## src/rtl/vram_boot_pkg.sv

```systemverilog
// Shared types and constants for the VRAM boot/clear fill engine.
package vram_boot_pkg;

  localparam int unsigned VRAM_AW = 10;
  localparam int unsigned VRAM_DW = 8;

  localparam logic [VRAM_DW-1:0] FILL_CHAR_DEF = 8'h20;

  typedef logic [1:0] state_t;

  localparam state_t ST_FILL  = 2'd0;
  localparam state_t ST_FLUSH = 2'd1;
  localparam state_t ST_IDLE  = 2'd2;

  // One VRAM port-A write: address plus data byte.
  typedef struct packed {
    logic [VRAM_AW-1:0] ada;
    logic [VRAM_DW-1:0] din;
  } vram_wr_t;

  // Font test screen: glyph code equals the low address byte.
  function automatic logic [VRAM_DW-1:0] pattern_byte(input logic [VRAM_AW-1:0] ada);
    return ada[VRAM_DW-1:0];
  endfunction

endpackage

```

## src/rtl/vram_boot_fill.sv

```systemverilog
// Owns VRAM write port A: sweeps a fill byte over all cells after reset or clear_req,
// parks CPU writes arriving meanwhile in a one-entry buffer, then passes CPU writes through.
// Optional macro VRAM_BOOT_PATTERN_EN: fill byte is the low address byte instead of FILL_CHAR.
module vram_boot_fill
  import vram_boot_pkg::*;
#(
  parameter int unsigned          DEPTH     = 1024,
  parameter logic [VRAM_DW-1:0]   FILL_CHAR = FILL_CHAR_DEF
) (
  input  logic               MEMORY_CLK,
  input  logic               rst,
  input  logic               clear_req,
  input  logic               cpu_v_cea,
  input  logic [VRAM_AW-1:0] cpu_v_ada,
  input  logic [VRAM_DW-1:0] cpu_v_din,
  output logic               v_cea,
  output logic [VRAM_AW-1:0] v_ada,
  output logic [VRAM_DW-1:0] v_din,
  output logic               busy,
  output logic               done,
  output logic               drop_err
);

  localparam int unsigned    CW       = (DEPTH > 1) ? $clog2(DEPTH) : 1;
  localparam logic [CW-1:0]  LAST_IDX = CW'(DEPTH - 1);

  state_t              state_q, state_d;
  logic [CW-1:0]       cnt_q, cnt_d;
  vram_wr_t            buf_q, buf_d;
  logic                buf_vld_q, buf_vld_d;
  logic                fill_end_q, fill_end_d;
  logic                drop_err_d;

  logic                v_cea_d;
  logic [VRAM_AW-1:0]  v_ada_d;
  logic [VRAM_DW-1:0]  v_din_d;
  logic                busy_d;

  logic [VRAM_AW-1:0]  fill_addr;
  logic [VRAM_DW-1:0]  fill_byte;
  logic                capture_en;
  vram_wr_t            cpu_wr;

  // Next-state and next-output decode.
  always_comb begin
    state_d    = state_q;
    cnt_d      = cnt_q;
    buf_d      = buf_q;
    buf_vld_d  = buf_vld_q;
    fill_end_d = 1'b0;
    drop_err_d = drop_err;
    v_cea_d    = 1'b0;
    v_ada_d    = '0;
    v_din_d    = '0;
    busy_d     = 1'b1;
    capture_en = 1'b0;

    cpu_wr.ada = cpu_v_ada;
    cpu_wr.din = cpu_v_din;

    fill_addr  = VRAM_AW'(cnt_q);
`ifdef VRAM_BOOT_PATTERN_EN
    fill_byte  = pattern_byte(fill_addr);
`else
    fill_byte  = FILL_CHAR;
`endif

    case (state_q)
      ST_FILL: begin
        v_cea_d    = 1'b1;
        v_ada_d    = fill_addr;
        v_din_d    = fill_byte;
        capture_en = 1'b1;
        if (cnt_q == LAST_IDX) begin
          fill_end_d = 1'b1;
          // A write captured on this very edge must still be replayed.
          state_d    = (buf_vld_q || cpu_v_cea) ? ST_FLUSH : ST_IDLE;
        end else begin
          cnt_d = cnt_q + CW'(1);
        end
      end

      ST_FLUSH: begin
        v_cea_d    = 1'b1;
        v_ada_d    = buf_q.ada;
        v_din_d    = buf_q.din;
        buf_vld_d  = 1'b0;
        capture_en = 1'b1;
        state_d    = ST_IDLE;
      end

      ST_IDLE: begin
        if (clear_req) begin
          state_d    = ST_FILL;
          cnt_d      = '0;
          capture_en = 1'b1;
        end else begin
          busy_d  = 1'b0;
          v_cea_d = cpu_v_cea;
          v_ada_d = cpu_v_ada;
          v_din_d = cpu_v_din;
        end
      end

      default: begin
        state_d = ST_FILL;
        cnt_d   = '0;
      end
    endcase

    // Buffer is sampled before this edge's flush, so a write during FLUSH is lost.
    if (capture_en && cpu_v_cea) begin
      if (buf_vld_q) begin
        drop_err_d = 1'b1;
      end else begin
        buf_d     = cpu_wr;
        buf_vld_d = 1'b1;
      end
    end
  end

  // State and registered outputs.
  always_ff @(posedge MEMORY_CLK) begin
    if (rst) begin
      state_q    <= ST_FILL;
      cnt_q      <= '0;
      buf_q      <= '0;
      buf_vld_q  <= 1'b0;
      fill_end_q <= 1'b0;
      drop_err   <= 1'b0;
      v_cea      <= 1'b0;
      v_ada      <= '0;
      v_din      <= '0;
      busy       <= 1'b1;
      done       <= 1'b0;
    end else begin
      state_q    <= state_d;
      cnt_q      <= cnt_d;
      buf_q      <= buf_d;
      buf_vld_q  <= buf_vld_d;
      fill_end_q <= fill_end_d;
      drop_err   <= drop_err_d;
      v_cea      <= v_cea_d;
      v_ada      <= v_ada_d;
      v_din      <= v_din_d;
      busy       <= busy_d;
      done       <= fill_end_q;
    end
  end

endmodule

```

## config.mk

```make
export PLATFORM = asap7
export DESIGN_NAME = vram_boot_fill
export DESIGN_NICKNAME = d
export VERILOG_FILES = /design/src/rtl/vram_boot_pkg.sv /design/src/rtl/vram_boot_fill.sv
export SDC_FILE = /design/constraint.sdc
export NUM_CORES = 1
export LEC_CHECK = 0
export BUFFER_PORTS_ARGS = -buffer_cell BUFx2_ASAP7_75t_R
export CELL_PAD_IN_SITES_DETAIL_PLACEMENT = 1
export CELL_PAD_IN_SITES_GLOBAL_PLACEMENT = 2
export CORE_ASPECT_RATIO = 0.5
export CORE_MARGIN = 2.5
export CORE_UTILIZATION = 40
export CORNER = TC
export CTS_CLUSTER_SIZE = 12
export DETAILED_ROUTE_END_ITERATION = 10
export GPL_ROUTABILITY_DRIVEN = 0
export PLACE_DENSITY_LB_ADDON = 0.1
export SLEW_MARGIN = 40
export SYNTH_ARGS = -nofsm -noshare
export SYNTH_HDL_FRONTEND = slang
export SYNTH_SLANG_ARGS = --single-unit
```

## constraint.sdc

```tcl
# times in ps, capacitances in fF
create_clock -name MEMORY_CLK -period 420 [get_ports MEMORY_CLK]
set_clock_uncertainty 10 [all_clocks]
set_input_delay 84 -clock MEMORY_CLK [delete_from_list [all_inputs] [get_ports MEMORY_CLK]]
set_output_delay 84 -clock MEMORY_CLK [all_outputs]
set_load 2 [all_outputs]
```

==> out/qor.yml, run 1 <==
rsz0062_at_grt: "no"
cts_tree: "built"
timing.fmax_ghz: 3.069
cts.sinks: 54
hp-class: "primary input to register"
yosys.area.top_type: "DFFHQNx1"
synth_nets: 310
grt_overflow: 0
first_pass_iters: 4
area_growth_pct: 12.00
clockBufferDepth: 2
worstHoldStart: "rst"
grt_pass1_vias: 2413
dr_wl_m3_um: 336
pin_count: 44
vias: 2593
syn_area_um2: 36.83
ys_seq_area_frac: 0.4276
nets: 346
ys_ff_latch: 54
startpoint: "state_q[0]"
insertion_delay_ps: 59
period_share: 0.7757
worstSetupEndpointType: "register"
wl_per_cell_um: 2.191
p_per_area_nw_per_um2: 6525
syn_area_per_cell_um2: 0.1279
pwr-share-comb: 0.116
pre_cts_ws_ps: 95.72
internal_power_uw: 200.6
drc: 0
synth_top_area_frac: 0.4276
io_buffers: 43
hold_buffers: 0
hold_viol: 0
netSwitchingPower_uw: 68.47
drtIter0Drc: 66
cp_max_fo: 15
vias_per_cell: 6.970
cts.htree.levels: 2
crit_required_ps: 455
start_kind: "register"
core-area_um2: 87.48
grt_usage: 0.04544
rows: 24
cts_buffers: 5
drv_cap: 0
r2r-start: "state_q[0]"
worstMarginPinSlew_ps: 121.4
yosysWarnings: 1
postCtsSetupBuffers: 0
power.share.clock: 0.279
min_period_ps: 325.8
postRouteWirelength_um: 815
drive_above_1_share: 0.3426
grt_pass1_wl_um: 1263
hpwl_um: 620.8
setup_tns_ps: 0
die_h_um: 11.79
critPathKind: "register to register"
status: "finished clean"
die-area_um2: 218.8
start_util: 0.4210
fin_util: 0.4715
vdd_drop_max_mv: 1.606
setup_ws_ps: 94.21
swShare: 0.2544
diodes: 0
grt_max_degree: 38
slew_viol_final: 0
cts_root_buf: "BUFx4"
crit_arrival_ps: 361
timing.slew.headroom: 0.6208
wl_m2_um: 381
cts_resized: 0
seqPwrFrac: 0.605
dr_wl_m4_um: 59
highest_layer: "M5"
die_w_um: 18.57
setup_viol_count_final: 0
postSynthCellCount: 288
clk_pin_slew_ps: 29
synth_cell_type_count: 32
p_leak_nw: 37.35
synthTopCellsByArea: "DFFHQNx1 43%, NAND2x1 5.7%, OA211x2 5.7%, INVx1 5.5%, AND2x2 5.2%"
ant_nets: 0
metrics by stage:
stage | cell area [um2] | power (mW) | hold slack [ps] | cells
after CTS | 40.81 | 0.2686 | 39.05 | 370
final | 41.25 | 0.2691 | 39.66 | 372
after detailed placement | 40.11 | 0.1992 | 40.34 | 363
after floorplan | 36.83 | 0.1918 | 38.59 | 288
after global routing | 41.25 | 0.2760 | 38.85 | 372
after global placement | 40.11 | 0.1987 | 39.71 | 363
power groups by stage:
stage          Combinational [mW]  Sequential, mW  Clock (mW)
5_1_grt                    0.0331           0.163      0.0797
2_1_floorplan              0.0231           0.169           0
3_5_place_dp               0.0299           0.169           0
4_1_cts                    0.0301           0.163      0.0757
3_3_place_gp               0.0295           0.169           0
6_report                   0.0313           0.163      0.0750
routing by layer:
metal	vias to the layer above	track usage
M7	-	0
M5	0	0.01282
M3	111	0.07742
M1	1039	-
M2	1413	0.1136
M4	30	0.01737
M6	0	0
worst paths after layout:
| kind | cells past startpoint | endpoint | slack, ps |
|---|---|---|---|
| worst max-delay path | 4 | cnt_q[6] | 94 |
| worst min-delay path | 2 | buf_vld_q | 40 |
| worst max register to register | 4 | cnt_q[6] | 94 |
| worst min register to register | 1 | done | 40 |
cell type report:
type | count | area [um2]
repair buffers | 49 | 3.922
clock buffers | 6 | 0.6269
inverters | 46 | 2.012
clock inverters | 1 | 0.07290
flip-flops and latches | 54 | 15.75
fillers | 600 | 46.23
well taps | 48 | 1.400
multi-input cells | 168 | 17.47
state kept, by name (all words and copies together) (netlist names):
name	count
buf_q	18
cnt_q	10
v_ada	10
v_din	8
state_q	2
buf_vld_q	1
busy	1
done	1
drop_err	1
fill_end_q	1
v_cea	1
cell families (layout without fill, tap and decap cells):
| group | count (synthesis) | in the layout | share of synthesized area |
|---|---|---|---|
| AOI/OAI and AO/OA | 73 | 73 | 0.2340 |
| buffers and inverters | 66 | 102 | 0.09818 |
| DFF | 54 | 54 | 0.4276 |
| and+or+nand+nor | 95 | 95 | 0.2403 |
cells in the final DEF (no fill, tap or decap):
| cell type | n |
|---|---|
| OAI21x1 | 13 |
| NOR3x1 | 2 |
| OA33x2 | 3 |
| OR5x1 | 2 |
| AO22x1 | 1 |
| OA211x2 | 18 |
| BUFx12 | 1 |
| BUFx4f | 1 |
| OR3x1 | 15 |
| AOI21x1 | 10 |
| AO32x1 | 8 |
| BUFx3 | 4 |
| BUFx4 | 5 |
| NAND3x2 | 1 |
| NAND2x1 | 24 |
| AO21x2 | 1 |
| DFFHQNx1 | 54 |
| BUFx2 | 43 |
| AO221x2 | 1 |
| AND3x1 | 15 |
| INVx3 | 1 |
| BUFx10 | 1 |
| AO21x1 | 8 |
| OA31x2 | 1 |
| NOR2x1 | 7 |
| AND4x1 | 1 |
| AOI211x1 | 2 |
| AND2x2 | 22 |
| NOR2x2 | 1 |
| AND5x1 | 1 |
| OR2x2 | 2 |
| OR4x1 | 2 |
| INVx1 | 46 |
| OA21x2 | 5 |
| OAI22x1 | 2 |
worst max-delay path, stage by stage (launching register included):
cell and delay, ps:
DFFHQNx1 105, INVx1 76, OA21x2 52, OA33x2 50
OAI22x1 15
cells in the mapped netlist:
library cell  count
AND2x2           22
AND3x1           15
AND4x1            1
AND5x1            1
AO21x1            8
AO21x2            1
AO221x2           1
AO22x1            1
AO32x1            8
AOI211x1          2
AOI21x1          10
BUFx2            16
BUFx3             2
BUFx4f            1
BUFx6f            1
DFFHQNx1         54
INVx1            46
NAND2x1          24
NAND3x2           1
NOR2x1            7
NOR2x2            1
NOR3x1            2
OA211x2          18
OA21x2            5
OA31x2            1
OA33x2            3
OAI21x1          13
OAI22x1           2
OR2x2             2
OR3x1            15
OR4x1             2
OR5x1             2
Power figures use the tool's default switching activity.
==> run 2: changes to the inputs <==
--- a/config.mk
+++ b/config.mk
@@ -5,12 +5,13 @@
 export SDC_FILE = /design/constraint.sdc
 export NUM_CORES = 1
 export LEC_CHECK = 0
+export ABC_AREA = 1
 export BUFFER_PORTS_ARGS = -buffer_cell BUFx2_ASAP7_75t_R
 export CELL_PAD_IN_SITES_DETAIL_PLACEMENT = 1
 export CELL_PAD_IN_SITES_GLOBAL_PLACEMENT = 2
 export CORE_ASPECT_RATIO = 0.5
 export CORE_MARGIN = 2.5
-export CORE_UTILIZATION = 40
+export CORE_UTILIZATION = 34
 export CORNER = TC
 export CTS_CLUSTER_SIZE = 12
 export DETAILED_ROUTE_END_ITERATION = 10
==> constraint.sdc (replaced) <==
# times in ps, capacitances in fF
create_clock -name MEMORY_CLK -period 270 [get_ports MEMORY_CLK]
set_clock_uncertainty 10 [all_clocks]
set_input_delay 54 -clock MEMORY_CLK [delete_from_list [all_inputs] [get_ports MEMORY_CLK]]
set_output_delay 54 -clock MEMORY_CLK [all_outputs]
set_load 2 [all_outputs]
==> run 2 against run 1 <==
  * Power rose by 57%
  * Non-clock buffer count up 12
  * Sequential power grew 56%
  * Largest cell class unchanged
  * Largest power group unchanged
  * Highest routed layer unchanged
==> out/qor.yml, run 2 <==
cp_max_fo: 37  # +22
vias: 2442  # -5.8%
worstSetupEndpointType: "register"
start_kind: "register"
min_period_ps: 258.5  # -67.31 ps
rows: 27  # +13%
synth_top_area_frac: 0.4117  # -0.01581
cts_root_buf: "BUFx4"
m4_usage: 0.01532  # -0.002049
synth_cell_type_count: 26  # -19%
diodes: 0  # unchanged
drv_cap: 0  # unchanged
drc: 0  # unchanged
crit_required_ps: 309  # -146 ps
grt_usage: 0.04100  # -0.004439
cts_tree: "built"
clockBufferDepth: 2  # unchanged
grt_util_m3: 0.07313  # -0.004288
reg_top3: "buf_q x18, cnt_q x10, v_ada x10"
postRouteWirelength_um: 822  # +0.86%
wl_per_cell_um: 2.108  # -3.8%
status: "finished clean"
fillCellCount: 663  # +11%
syn_area_per_cell_um2: 0.1351  # +5.7%
grt_use_m2: 0.09597  # -0.01764
top_register: "buf_q"
fin_util: 0.3990  # -0.07252
hpwl_um: 646.2  # +4.1%
setup_tns_ps: 0  # unchanged
crit_arrival_ps: 297  # -64 ps
cts_buffers: 5  # unchanged
clk_pin_slew_ps: 34  # +5 ps
ant_nets: 0  # unchanged
ys_seq_area_frac: 0.4117  # -0.01581
critPathKind: "register to register"
hold_viol: 0  # unchanged
largest_reg_flops: 18  # unchanged
start_util: 0.3507  # -0.07029
synth-main-ff-cell: "DFFHQNx1"
core-area_um2: 109.0  # +25%
postCtsSetupBuffers: 0  # unchanged
die_h_um: 12.50  # +6.1%
synth_nets: 305  # -1.6%
grt_overflow: 0  # unchanged
timing.slew.headroom: 0.6882  # +0.06740
vias_per_cell: 6.262  # -10%
worstMarginPinSlew_ps: 99.79  # -21.57 ps
synthTopCellsByArea: "DFFHQNx1 41%, AOI21x1 10%, OA21x2 7.7%, NOR2x1 4.3%, INVx1 4.1%"
p_leak_nw: 40.15  # +7.5%
nets: 358  # +3.5%
layout_commonest_cell: "DFFHQNx1"
slew_viol_final: 0  # unchanged
pre_cts_ws_ps: 13.80  # -81.92 ps
setup_ws_ps: 11.52  # -82.69 ps
period_share: 0.9573  # +0.1816
setup_viol_count_final: 0  # unchanged
syn_area_um2: 38.24  # +3.8%
ys_ff_latch: 54  # unchanged
mostFrequentLayoutCells: "54 x DFFHQNx1, 44 x BUFx2, 36 x INVx1, 34 x AOI21x1, 29 x OA21x2"
pin_count: 44  # unchanged
rsz0062_at_grt: "no"
synth_common_cells: "54 x DFFHQNx1, 36 x INVx1, 34 x AOI21x1"
yosysWarnings: 1  # unchanged
yosys.area.top_type: "DFFHQNx1"
vdd_drop_max_mv: 2.260  # +41%
drtIter0Drc: 14  # -79%
yosysMostFrequentCell: "DFFHQNx1"
postSynthCellCount: 283  # -1.7%
timing.fmax_ghz: 3.869  # +26%
grt_pass1_vias: 2406  # -0.29%
insertion_delay_ps: 60  # about the same
grt_pass1_wl_um: 1275  # +0.95%
cts_resized: 0  # unchanged
die-area_um2: 250.0  # +14%
p_per_area_nw_per_um2: 9688  # +48%
drive_above_1_share: 0.3780  # +0.03538
grt_max_degree: 38  # unchanged
hp-class: "primary input to register"
io_buffers: 43  # unchanged
cts.sinks: 54  # unchanged
synthArstFlopShare: 0  # unchanged
first_pass_iters: 2  # -2
die_w_um: 20.00  # +7.7%
grt_busiest_layer: "M2"
area_growth_pct: 13.76
cts.htree.levels: 2  # unchanged
[run 2: cell count changes in the layout (fill, tap and decap cells not counted), moves of 11 or more]
| cell | previous run | this run |
|---|---|---|
| OR3x1 | 15 | 0 |
| OA21x2 | 5 | 29 |
| NOR2x1 | 7 | 19 |
| AND2x2 | 22 | 8 |
| BUFx3 | 4 | 15 |
| OA211x2 | 18 | 0 |
| AOI21x1 | 10 | 34 |
[run 2: final cells by class]
type                       instances  area (um2)  share of cell area
tap                               54       1.575             0.03619
clock buffer                       5      0.5103             0.01173
timing repair buffer              61       4.811              0.1106
multi-input combinational        173       18.82              0.4326
inverter                          41       1.866             0.04290
clock inverter                     2      0.1750            0.004021
sequential                        54       15.75              0.3619
[run 2: routing by layer]
layer / part of all wire / routed length, um
M6: 0 / 0
M3: 0.42 / 346
M4: 0.046 / 38
M2: 0.47 / 388
M5: 0.060 / 49
M7: 0 / 0
[run 2: power breakdown]
group / switching (mW) / internal [mW] / total, mW
Combinational: 0.0259 / 0.0241 / 0.0501
Clock: 0.0789 / 0.0380 / 0.117
Sequential: 0.00842 / 0.246 / 0.255
Total: 0.113 / 0.308 / 0.422
[run 2: critical path, stage by stage, from the launching register on]
cell and delay, ps:
DFFHQNx1 85, NOR2x2 34, NOR3x2 22, NAND2x2 11
BUFx6f 33, AOI21x1 19, OA21x2 24
[run 2: cells by family (layout without fill, tap and decap cells)]
| group | count (synthesis) | in the layout | share of synthesized area |
|---|---|---|---|
| xor+xnor | 5 | 5 | 0.02097 |
| compound gates | 98 | 98 | 0.2840 |
| simple gates | 70 | 70 | 0.1872 |
| buf+inv | 56 | 109 | 0.09607 |
| flops | 54 | 54 | 0.4117 |
[run 2: repair_timing]
item,CTS,global route
endpoints found under the setup margin,0,0
hold endpoints to repair,0,1
hold buffers,0,1
[run 2: final timing paths]
path	from	to	slack [ps]	cells after the start
worst max-delay path	state_q[1]	buf_q[12]	12	6
worst max register to register	state_q[1]	buf_q[12]	12	6
worst min-delay path	cpu_v_din[4]	buf_q[4]	1	2
worst min register to register	fill_end_q	done	39	1
[run 2: metrics by stage]
step | hold slack, ps | instances | cell area, um2 | power (mW)
after floorplan | 38.86 | 283 | 38.24 | 0.3030
after global placement | 39.89 | 382 | 42.75 | 0.3147
after detailed placement | 40.25 | 382 | 42.75 | 0.3153
after CTS | 2.595 | 389 | 43.43 | 0.4252
after global routing | 0.3906 | 390 | 43.51 | 0.4344
final | 1.147 | 390 | 43.51 | 0.4215
==> run 3: changes to the inputs <==
--- a/config.mk
+++ b/config.mk
@@ -11,7 +11,7 @@
 export CELL_PAD_IN_SITES_GLOBAL_PLACEMENT = 2
 export CORE_ASPECT_RATIO = 0.5
 export CORE_MARGIN = 2.5
-export CORE_UTILIZATION = 34
+export CORE_UTILIZATION = 36
 export CORNER = TC
 export CTS_CLUSTER_SIZE = 12
 export DETAILED_ROUTE_END_ITERATION = 10
==> constraint.sdc (replaced) <==
# times in ps, capacitances in fF
create_clock -name MEMORY_CLK -period 310 [get_ports MEMORY_CLK]
set_clock_uncertainty 10 [all_clocks]
set_input_delay 62 -clock MEMORY_CLK [delete_from_list [all_inputs] [get_ports MEMORY_CLK]]
set_output_delay 62 -clock MEMORY_CLK [all_outputs]
set_load 2 [all_outputs]
==> run 3 against run 2 <==
  * Utilization is 1.8 points higher
  * Maximum frequency is 6.7% lower
  * Global-route usage hardly changed
  * Clock-buffer cell count is 1 higher
  * Highest routed layer unchanged
  * Register-to-register slack better by 22 ps
  * Hold slack better by 9.5 ps
  * Worst setup slack better by 22 ps
  * Final cell count is 3.3% lower
  * Combinational power is 19% lower
  * Power is 11% lower
  * Design area is 2.2% lower
==> out/qor.yml, run 3 (same netlist as run 2, synthesis figures left out) <==
top_register: "buf_q"
die_h_um: 12.29  # -1.7%
start_util: 0.3750  # +0.02432
clockBufferDepth: 2  # unchanged
status: "finished clean"
grt_usage: 0.04150  # +0.0004961
io_buffers: 43  # unchanged
postRouteWirelength_um: 813  # -1.1%
p_leak_nw: 38.27  # -4.7%
crit_required_ps: 351  # +42 ps
reg2reg_depth: 6  # unchanged
rrSetupSlack_ps: 33  # +22 ps
cts_buffers: 5  # unchanged
clk_pin_slew_ps: 33  # about the same
grt_pass1_wl_um: 1262  # -1.0%
final_cells: 377  # -3.3%
grt_max_degree: 35  # -7.9%
slew_viol_final: 0  # unchanged
grt_overflow: 0  # unchanged
ant_nets: 0  # unchanged
hp-class: "primary input to register"
largest_reg_flops: 18  # unchanged
min_period_ps: 276.9  # +18.42 ps
place_inst: 369  # -3.4%
hpwl_um: 630.2  # -2.5%
vdd_drop_max_mv: 2.498  # +11%
critPathKind: "register to register"
die-area_um2: 240.6  # -3.8%
wl_per_cell_um: 2.156  # +2.3%
hold_path_end: "buf_q[12]"
vias: 2439  # -0.12%
worstMarginPinSlew_ps: 103.9  # +4.145 ps
crit_chain: "NOR2x2 > NOR3x2 > NAND2x2 > BUFx10 > AOI21x1 > OA21x2"
cts.sinks: 54  # unchanged
crit_path_max_incr_delay_ps: 93  # +8 ps
timing.fmax_ghz: 3.611  # -6.7%
die_w_um: 19.58  # -2.1%
cts_root_buf: "BUFx4"
drc: 0  # unchanged
layout_commonest_cell: "DFFHQNx1"
diodes: 0  # unchanged
worstSetupEndpointType: "register"
crit_arrival_ps: 317  # +20 ps
p_per_area_nw_per_um2: 8822  # -8.9%
timing.slew.headroom: 0.6752  # -0.01295
reg_top3: "buf_q x18, cnt_q x10, v_ada x10"
nets: 346  # -3.4%
period_share: 0.8932  # -0.06411
insertion_delay_ps: 61  # about the same
start_kind: "register"
fin_util: 0.4174  # +0.01837
hold_depth: 2  # unchanged
hold_viol: 0  # unchanged
grt_pass1_vias: 2406  # unchanged
cpMaxStageDelayCell: "DFFHQNx1"
pin_count: 44  # unchanged
vias_per_cell: 6.469  # +3.3%
mostFrequentLayoutCells: "54 x DFFHQNx1, 43 x BUFx2, 36 x INVx1, 34 x AOI21x1, 29 x OA21x2"
cp_max_fo: 34  # -8.1%
hold_buffers: 0  # unchanged
worstHoldStart: "cpu_v_ada[4]"
first_pass_iters: 3  # +1
drv_cap: 0  # unchanged
rsz0062_at_grt: "no"
core-area_um2: 102.0  # -6.5%
rows: 26  # -3.7%
area_growth_pct: 11.29
r2r-start: "state_q[1]"
drive_above_1_share: 0.3569  # -0.02105
drtIter0Drc: 24  # +10
cts_resized: 0  # unchanged
cts.htree.levels: 2  # unchanged
postCtsSetupBuffers: 0  # unchanged
cts_tree: "built"
setup_tns_ps: 0  # unchanged
setup_viol_count_final: 0  # unchanged
reg2reg_to: "buf_q[3]"
[run 3: worst max-delay path: cells and delay by family, from the launching register on]
family          cells  cell delay, ps
flops               1              93
simple gates        3              76
compound gates      2              42
buf+inv             1              34
[run 3: cell type report]
cell class	count	area [um2]
inverters	41	1.866
repair buffers	49	3.776
clock buffers	6	0.6269
clock inverters	2	0.2041
multi-input cells	173	18.82
well taps	52	1.516
flip-flops and latches	54	15.75
fillers	636	59.41
[run 3: report_power, final]
| part | internal [mW] | switching (mW) |
|---|---|---|
| clock network | 0.0396 | 0.0723 |
| logic | 0.0196 | 0.0209 |
| registers | 0.214 | 0.00850 |
| total | 0.274 | 0.102 |
[run 3: stage by stage]
step	area [um2]	total power, mW	hold slack [ps]	setup WS [ps]
after floorplan	38.24	0.2639	38.86	74.41
after global placement	41.73	0.2724	40.40	42.32
after detailed placement	41.73	0.2728	41.28	39.22
after CTS	42.56	0.3784	9.342	36.88
after global routing	42.56	0.3859	5.400	25.30
final	42.56	0.3754	10.66	33.10
[run 3: per-layer routing]
layer  routed length (um)  up-vias  global-route usage  share of wire
M6                      0        0                   0              0
M4                     38       31             0.01427          0.047
M2                    381     1333             0.09802           0.47
M1                      -      995                   -              -
M7                      0        -                   0              0
M5                     49        0             0.01542          0.060
M3                    343       80             0.07449           0.42
[run 3: how the worst max path moves through the flow]
stage	from	endpoint	slack (ps)	cells past startpoint
after floorplan	cnt_q[0]	cnt_q[8]	74	6
after CTS	state_q[0]	v_din[6]	37	6
after global placement	state_q[0]	v_din[6]	42	6
after detailed placement	state_q[1]	buf_q[6]	39	6
after global routing	state_q[1]	buf_q[4]	25	6
final	state_q[1]	buf_q[3]	33	6
